$ cat src/rtl/variable_delay_buffer_if.sv
// Stream port bundle of the runtime-programmable delay line: control, input sample,
// delayed output sample and its valid flag.
interface variable_delay_buffer_if #(
  parameter int unsigned ADDR_W = 6,
  parameter int unsigned DATA_W = 32
) ();
  logic              run;
  logic [ADDR_W-1:0] amount;
  logic [DATA_W-1:0] in0;
  logic [DATA_W-1:0] out0;
  logic              valid;

  modport master (
    output run,
    output amount,
    output in0,
    input  out0,
    input  valid
  );

  modport slave (
    input  run,
    input  amount,
    input  in0,
    output out0,
    output valid
  );
endinterface

$ cat src/rtl/variable_delay_buffer.sv
// Runtime-programmable delay line: circular register array with write/read pointers,
// delay latched on run, registered output with a valid flag.
module variable_delay_buffer #(
  parameter int unsigned ADDR_W = 6,
  parameter int unsigned DATA_W = 32
) (
  input logic                   clk,
  input logic                   rst,
  variable_delay_buffer_if.slave bus
);

  localparam logic [ADDR_W-1:0] One = ADDR_W'(1);

  typedef enum logic [1:0] {StIdle, StFill, StStream} state_e;

  state_e            state_q, state_d;
  logic [ADDR_W-1:0] wr_ptr_q, wr_ptr_d;
  logic [ADDR_W-1:0] amount_q, amount_d;
  logic [ADDR_W-1:0] fill_cnt_q, fill_cnt_d;
  logic [DATA_W-1:0] out_q, out_d;
  logic              valid_q, valid_d;
  logic              wr_en;
  logic [ADDR_W-1:0] wr_addr;
  logic [ADDR_W-1:0] rd_addr;

  logic [DATA_W-1:0] mem [2**ADDR_W];

  // With amount_q >= 1 the read slot was written amount_q cycles ago and is never the
  // slot being written this cycle.
  assign rd_addr = wr_ptr_q - amount_q;

  always_comb begin
    state_d    = state_q;
    wr_ptr_d   = wr_ptr_q;
    amount_d   = amount_q;
    fill_cnt_d = fill_cnt_q;
    out_d      = '0;
    valid_d    = 1'b0;
    wr_en      = 1'b0;
    wr_addr    = wr_ptr_q;

    if (bus.run) begin
      // Restart from any state: run-cycle sample goes to slot 0, fill count holds
      // the number of samples written since run.
      amount_d   = bus.amount;
      wr_en      = 1'b1;
      wr_addr    = '0;
      wr_ptr_d   = One;
      fill_cnt_d = One;
      if (bus.amount == '0) begin
        state_d = StStream;
        out_d   = bus.in0;
        valid_d = 1'b1;
      end else begin
        state_d = StFill;
      end
    end else begin
      unique case (state_q)
        StIdle: begin
        end
        StFill: begin
          wr_en    = 1'b1;
          wr_ptr_d = wr_ptr_q + One;
          if (fill_cnt_q >= amount_q) begin
            state_d = StStream;
            out_d   = mem[rd_addr];
            valid_d = 1'b1;
          end else begin
            fill_cnt_d = fill_cnt_q + One;
          end
        end
        StStream: begin
          wr_en    = 1'b1;
          wr_ptr_d = wr_ptr_q + One;
          valid_d  = 1'b1;
          out_d    = (amount_q == '0) ? bus.in0 : mem[rd_addr];
        end
        default: state_d = StIdle;
      endcase
    end
  end

  always_ff @(posedge clk or posedge rst) begin
    if (rst) begin
      state_q    <= StIdle;
      wr_ptr_q   <= '0;
      amount_q   <= '0;
      fill_cnt_q <= '0;
      out_q      <= '0;
      valid_q    <= 1'b0;
    end else begin
      state_q    <= state_d;
      wr_ptr_q   <= wr_ptr_d;
      amount_q   <= amount_d;
      fill_cnt_q <= fill_cnt_d;
      out_q      <= out_d;
      valid_q    <= valid_d;
    end
  end

  // Storage array carries no reset; stale slots are masked by the fill logic.
  always_ff @(posedge clk) begin
    if (wr_en) begin
      mem[wr_addr] <= bus.in0;
    end
  end

  assign bus.out0  = out_q;
  assign bus.valid = valid_q;

endmodule

$ cat src/flat_wrapper.sv
// flat-port wrapper written by rule: the top's interface ports become plain ports
module variable_delay_buffer_flat 
#(
  parameter int unsigned ADDR_W = 6,
  parameter int unsigned DATA_W = 32
)
  (clk, rst, bus_run, bus_amount, bus_in0, bus_out0, bus_valid);
  variable_delay_buffer_if #(.ADDR_W(ADDR_W), .DATA_W(DATA_W)) bus_i ();
  input logic clk;
  input logic rst;
  input wire logic [$bits(bus_i.run)-1:0] bus_run;
  input wire logic [$bits(bus_i.amount)-1:0] bus_amount;
  input wire logic [$bits(bus_i.in0)-1:0] bus_in0;
  output wire logic [$bits(bus_i.out0)-1:0] bus_out0;
  output wire logic [$bits(bus_i.valid)-1:0] bus_valid;
  assign bus_i.run = bus_run;
  assign bus_i.amount = bus_amount;
  assign bus_i.in0 = bus_in0;
  assign bus_out0 = bus_i.out0;
  assign bus_valid = bus_i.valid;
  variable_delay_buffer #(.ADDR_W(ADDR_W), .DATA_W(DATA_W)) u_core (.clk(clk), .rst(rst), .bus(bus_i));
endmodule
$ cat config.mk
export PLATFORM = ihp-sg13g2
export DESIGN_NAME = variable_delay_buffer_flat
export DESIGN_NICKNAME = d
export VERILOG_FILES = /design/src/rtl/variable_delay_buffer_if.sv /design/src/rtl/variable_delay_buffer.sv /design/src/flat_wrapper.sv
export SDC_FILE = /design/constraint.sdc
export NUM_CORES = 2
export LEC_CHECK = 0
export BUFFER_PORTS_ARGS = -buffer_cell sg13g2_buf_2
export CAP_MARGIN = 40
export CORE_MARGIN = 20
export CORE_UTILIZATION = 42
export CTS_BUF_LIST = sg13g2_buf_8
export DETAILED_ROUTE_END_ITERATION = 6
export GPL_ROUTABILITY_DRIVEN = 0
export PLACE_DENSITY = 0.62
export REMOVE_ABC_BUFFERS = 1
export SLEW_MARGIN = 20
export SYNTH_ARGS = -nofsm -noshare
export SYNTH_HDL_FRONTEND = slang
export SYNTH_SLANG_ARGS = --single-unit
$ cat constraint.sdc
create_clock -name clk -period 5.6 [get_ports clk]
set_input_delay 1.12 -clock clk [delete_from_list [all_inputs] [get_ports clk]]
set_output_delay 1.12 -clock clk [all_outputs]
set_load 0.05 [all_outputs]
==> qor.yml <==
global_route:
  use_metal2: 0.239
  use_metal3: 0.173
  grt_pass1_wl_mm: 573
  grt_usage: 0.102
  grt_pass1_vias: 66700
  antenna_found_initial: 11
  busiest_layer: "Metal2"
  grt_use_metal4: 0.00126
  grt_overflow: 0
  grt_max_degree: 17
logic_synthesis:
  synth_common_cells: "mux2_1 (2283), dfrbpq_1 (2101), a21oi_1 (539), and2_1 (532), buf_1 (290)"
  synth_area_um2: 184000
  ys.flop_type: "dfrbpq_1"
  yosysMostFrequentCell: "mux2_1"
  ys_warn_count: 1
  synth_top_area_share: 0.561
  yosysTopAreaCell: "dfrbpq_1"
  ys_ff_latch: 2101
  synth.distinct_cells: 34
  syn_area_per_cell_um2: 24.6
  synthCells: 7457
  yosysSeqAreaShare: 0.561
  ys_top_cells_by_area: "dfrbpq_1 (56%), mux2_1 (23%), mux4_1 (5.4%)"
cells_and_area:
  utilization: 0.470
  fillerInstances: 24000
  drive_above_1_share: 0.0479
  layout.nets: 10100
  areaGrowthSynthToFinish_pct: 11.3
cts:
  cts_tree: "done"
  cts_htree_levels: 6
  clk_pin_slew_ns: 0.04
  numCtsBuffers: 345
  postCtsSetupBuffers: 0
  cts.repair.resized: 0
  cts.sinks: 2101
  clk_path_buf_depth: 4
  postCtsHoldBufs: 0
  clock_latency_ns: 0.55
  cts-root-buf: "buf_8"
pwr:
  vdd_drop_max_mv: 3.18
  p_leak_nw: 15500
  internal_power_mw: 32.0
  power_density_nw_per_um2: 203
  pwr-share-clk: 0.214
  switchingPower_mw: 9.43
  seqPwrFrac: 0.536
  p_sw_frac: 0.228
  comb_power_share: 0.250
  p_total_mw: 41.4
job:
  cap_violations: 0
timing:
  period_share: 0.668
  finalCriticalPeriod_ns: 3.74
  worstMarginPinSlew_ns: 1.33
  setup_viol: 0
  fin_worst_skew_ns: 0.0307
  max-slew-margin-rel: 0.471
  setup_ws_ns: 1.86
  hold_viol: 0
  fmax_mhz: 267
  rsz0062_at_grt: "false"
  drv_slew: 0
  drv_fanout: 1
route:
  drt.antenna.violating_nets: 0
  postRouteWirelength_mm: 402
  routedWlPerCell_um: 39.7
  dr.pass1.iters: 5
  viasPerCell: 6.18
  vias: 62500
  drtIter0Drc: 3050
  drcViolationCount: 0
floorplan:
  floorplan.rows: 174
  core-area_um2: 435000
  tapCellCount: 0
  die_area_um2: 492000
  boundaryPins: 74
  die_x_um: 701
  initial_core_util: 0.422
  chipHeight_um: 701
worst_setup_path:
  crit_path_start_kind: "flip-flop"
  cp.required_ns: 6.00
  arrival_ns: 4.14
  cp_max_fo: 8
  criticalPathCategory: "reg -> reg"
  worstSetupEndpointType: "flip-flop"
outcome:
  outcome: "finished, violations left"
  violations: "fanout limit"
place:
  io_buffers: 73
  place_hpwl_mm: 301
  post-place-ws_ns: 1.86
worst_hold_path:
  holdCritPathClass: "reg -> reg"
final timing paths:
check | depth (start not counted) | startpoint | slack (ns) | to
setup / recovery | 14 | u_core.wr_ptr_q[1] | 1.86 | u_core.bus.out0[9]
hold / removal | 2 | u_core.fill_cnt_q[5] | 0.31 | u_core.fill_cnt_q[5]
setup reg to reg | 14 | u_core.wr_ptr_q[1] | 1.86 | u_core.bus.out0[9]
hold reg to reg | 2 | u_core.fill_cnt_q[5] | 0.31 | u_core.fill_cnt_q[5]
max in group asynchronous | 6 | rst | 3.18 | u_core.bus.out0[31]
min in group asynchronous | 2 | rst | 1.10 | u_core.bus.out0[19]
layout by cell type (no fill, tap or decap), types with 2 or more instances in the layout:
cell and instances:
xnor2_1 11, xor2_1 6, a221oi_1 2, inv_2 2
buf_1 992, nand2_1 41, nand2b_1 14, buf_8 369
nor3_1 4, a22oi_1 130, buf_4 2, inv_1 36
or2_1 272, mux4_1 262, tiehi 2048, nand4_1 155
o21ai_1 67, antennanp 2, and2_1 532, mux2_1 2283
buf_2 104, a21oi_1 539, and4_1 5, or4_1 2
nor2_1 72, dfrbpq_1 2101, a21o_1 36, nor2b_1 13
and3_2 2, nand3_1 7, nor4_2 2
power groups by stage:
stage               clock (mW)  combinational, mW  sequential, mW
finish                    8.87               10.4            22.2
global route              9.44               11.0            22.2
CTS                       8.88               10.4            22.2
detailed placement           0               10.4            22.4
global placement             0               10.3            22.4
floorplan                    0               10.8            22.3
sequential cells by signal, indices dropped and copies added (netlist names):
| register | cells |
|---|---|
| u_core.amount_q | 6 |
| u_core.bus.out0 | 32 |
| u_core.bus.valid | 1 |
| u_core.fill_cnt_q | 6 |
| u_core.mem | 2048 |
| u_core.state_q | 2 |
| u_core.wr_ptr_q | 6 |
cell type report:
type | instances | area [µm²] | share of cell area
antenna | 2 | 10.9 | 0.0000533
clock buffer | 369 | 8700 | 0.0426
clock inverter | 5 | 36.3 | 0.000178
inverter | 34 | 185 | 0.000906
multi-input combinational | 4461 | 69400 | 0.340
sequential | 2101 | 103000 | 0.504
tie | 2048 | 14900 | 0.0727
timing repair buffer | 1098 | 8170 | 0.0400
cell families (layout without fill, tap and decap cells):
kind of cell,count (synthesis),count (layout),share of synthesized area
compound gates,774,774,0.0403
xor+xnor,17,17,0.00134
buf+inv,894,1506,0.0611
flops,2101,2101,0.561
mux,2545,2545,0.280
other cells,1,2050,0.0000395
simple gates,1125,1125,0.0565
critical path, stage by stage, from the launching register on:
cell,delay [ns]
dfrbpq_1,0.20
buf_1,0.17
nor2b_1,0.08
o21ai_1,0.17
xnor2_1,0.47
buf_2,0.34
buf_1,0.28
buf_1,0.30
buf_1,0.22
buf_1,0.23
mux2_1,0.21
a22oi_1,0.23
nand4_1,0.43
nand4_1,0.11
a21o_1,0.14
metal layers:
metal | vias to the layer above | routed length [µm]
Metal2 | 29800 | 207000
Metal5 | - | 970
Metal4 | 30 | 7750
Metal1 | 31700 | -
Metal3 | 1007 | 186000
per-stage QoR:
step           setup TNS, ns  cells  instance area [µm²]  hold WS [ns]
2_1_floorplan        -418.36   8644               187000         0.266
3_3_place_gp               0   9742               196000         0.283
3_5_place_dp               0   9742               196000         0.295
4_1_cts                    0  10100               204000         0.305
5_1_grt                    0  10100               204000         0.319
6_report                   0  10100               204000         0.308
Note: power is estimated with default switching activity, not from simulation.
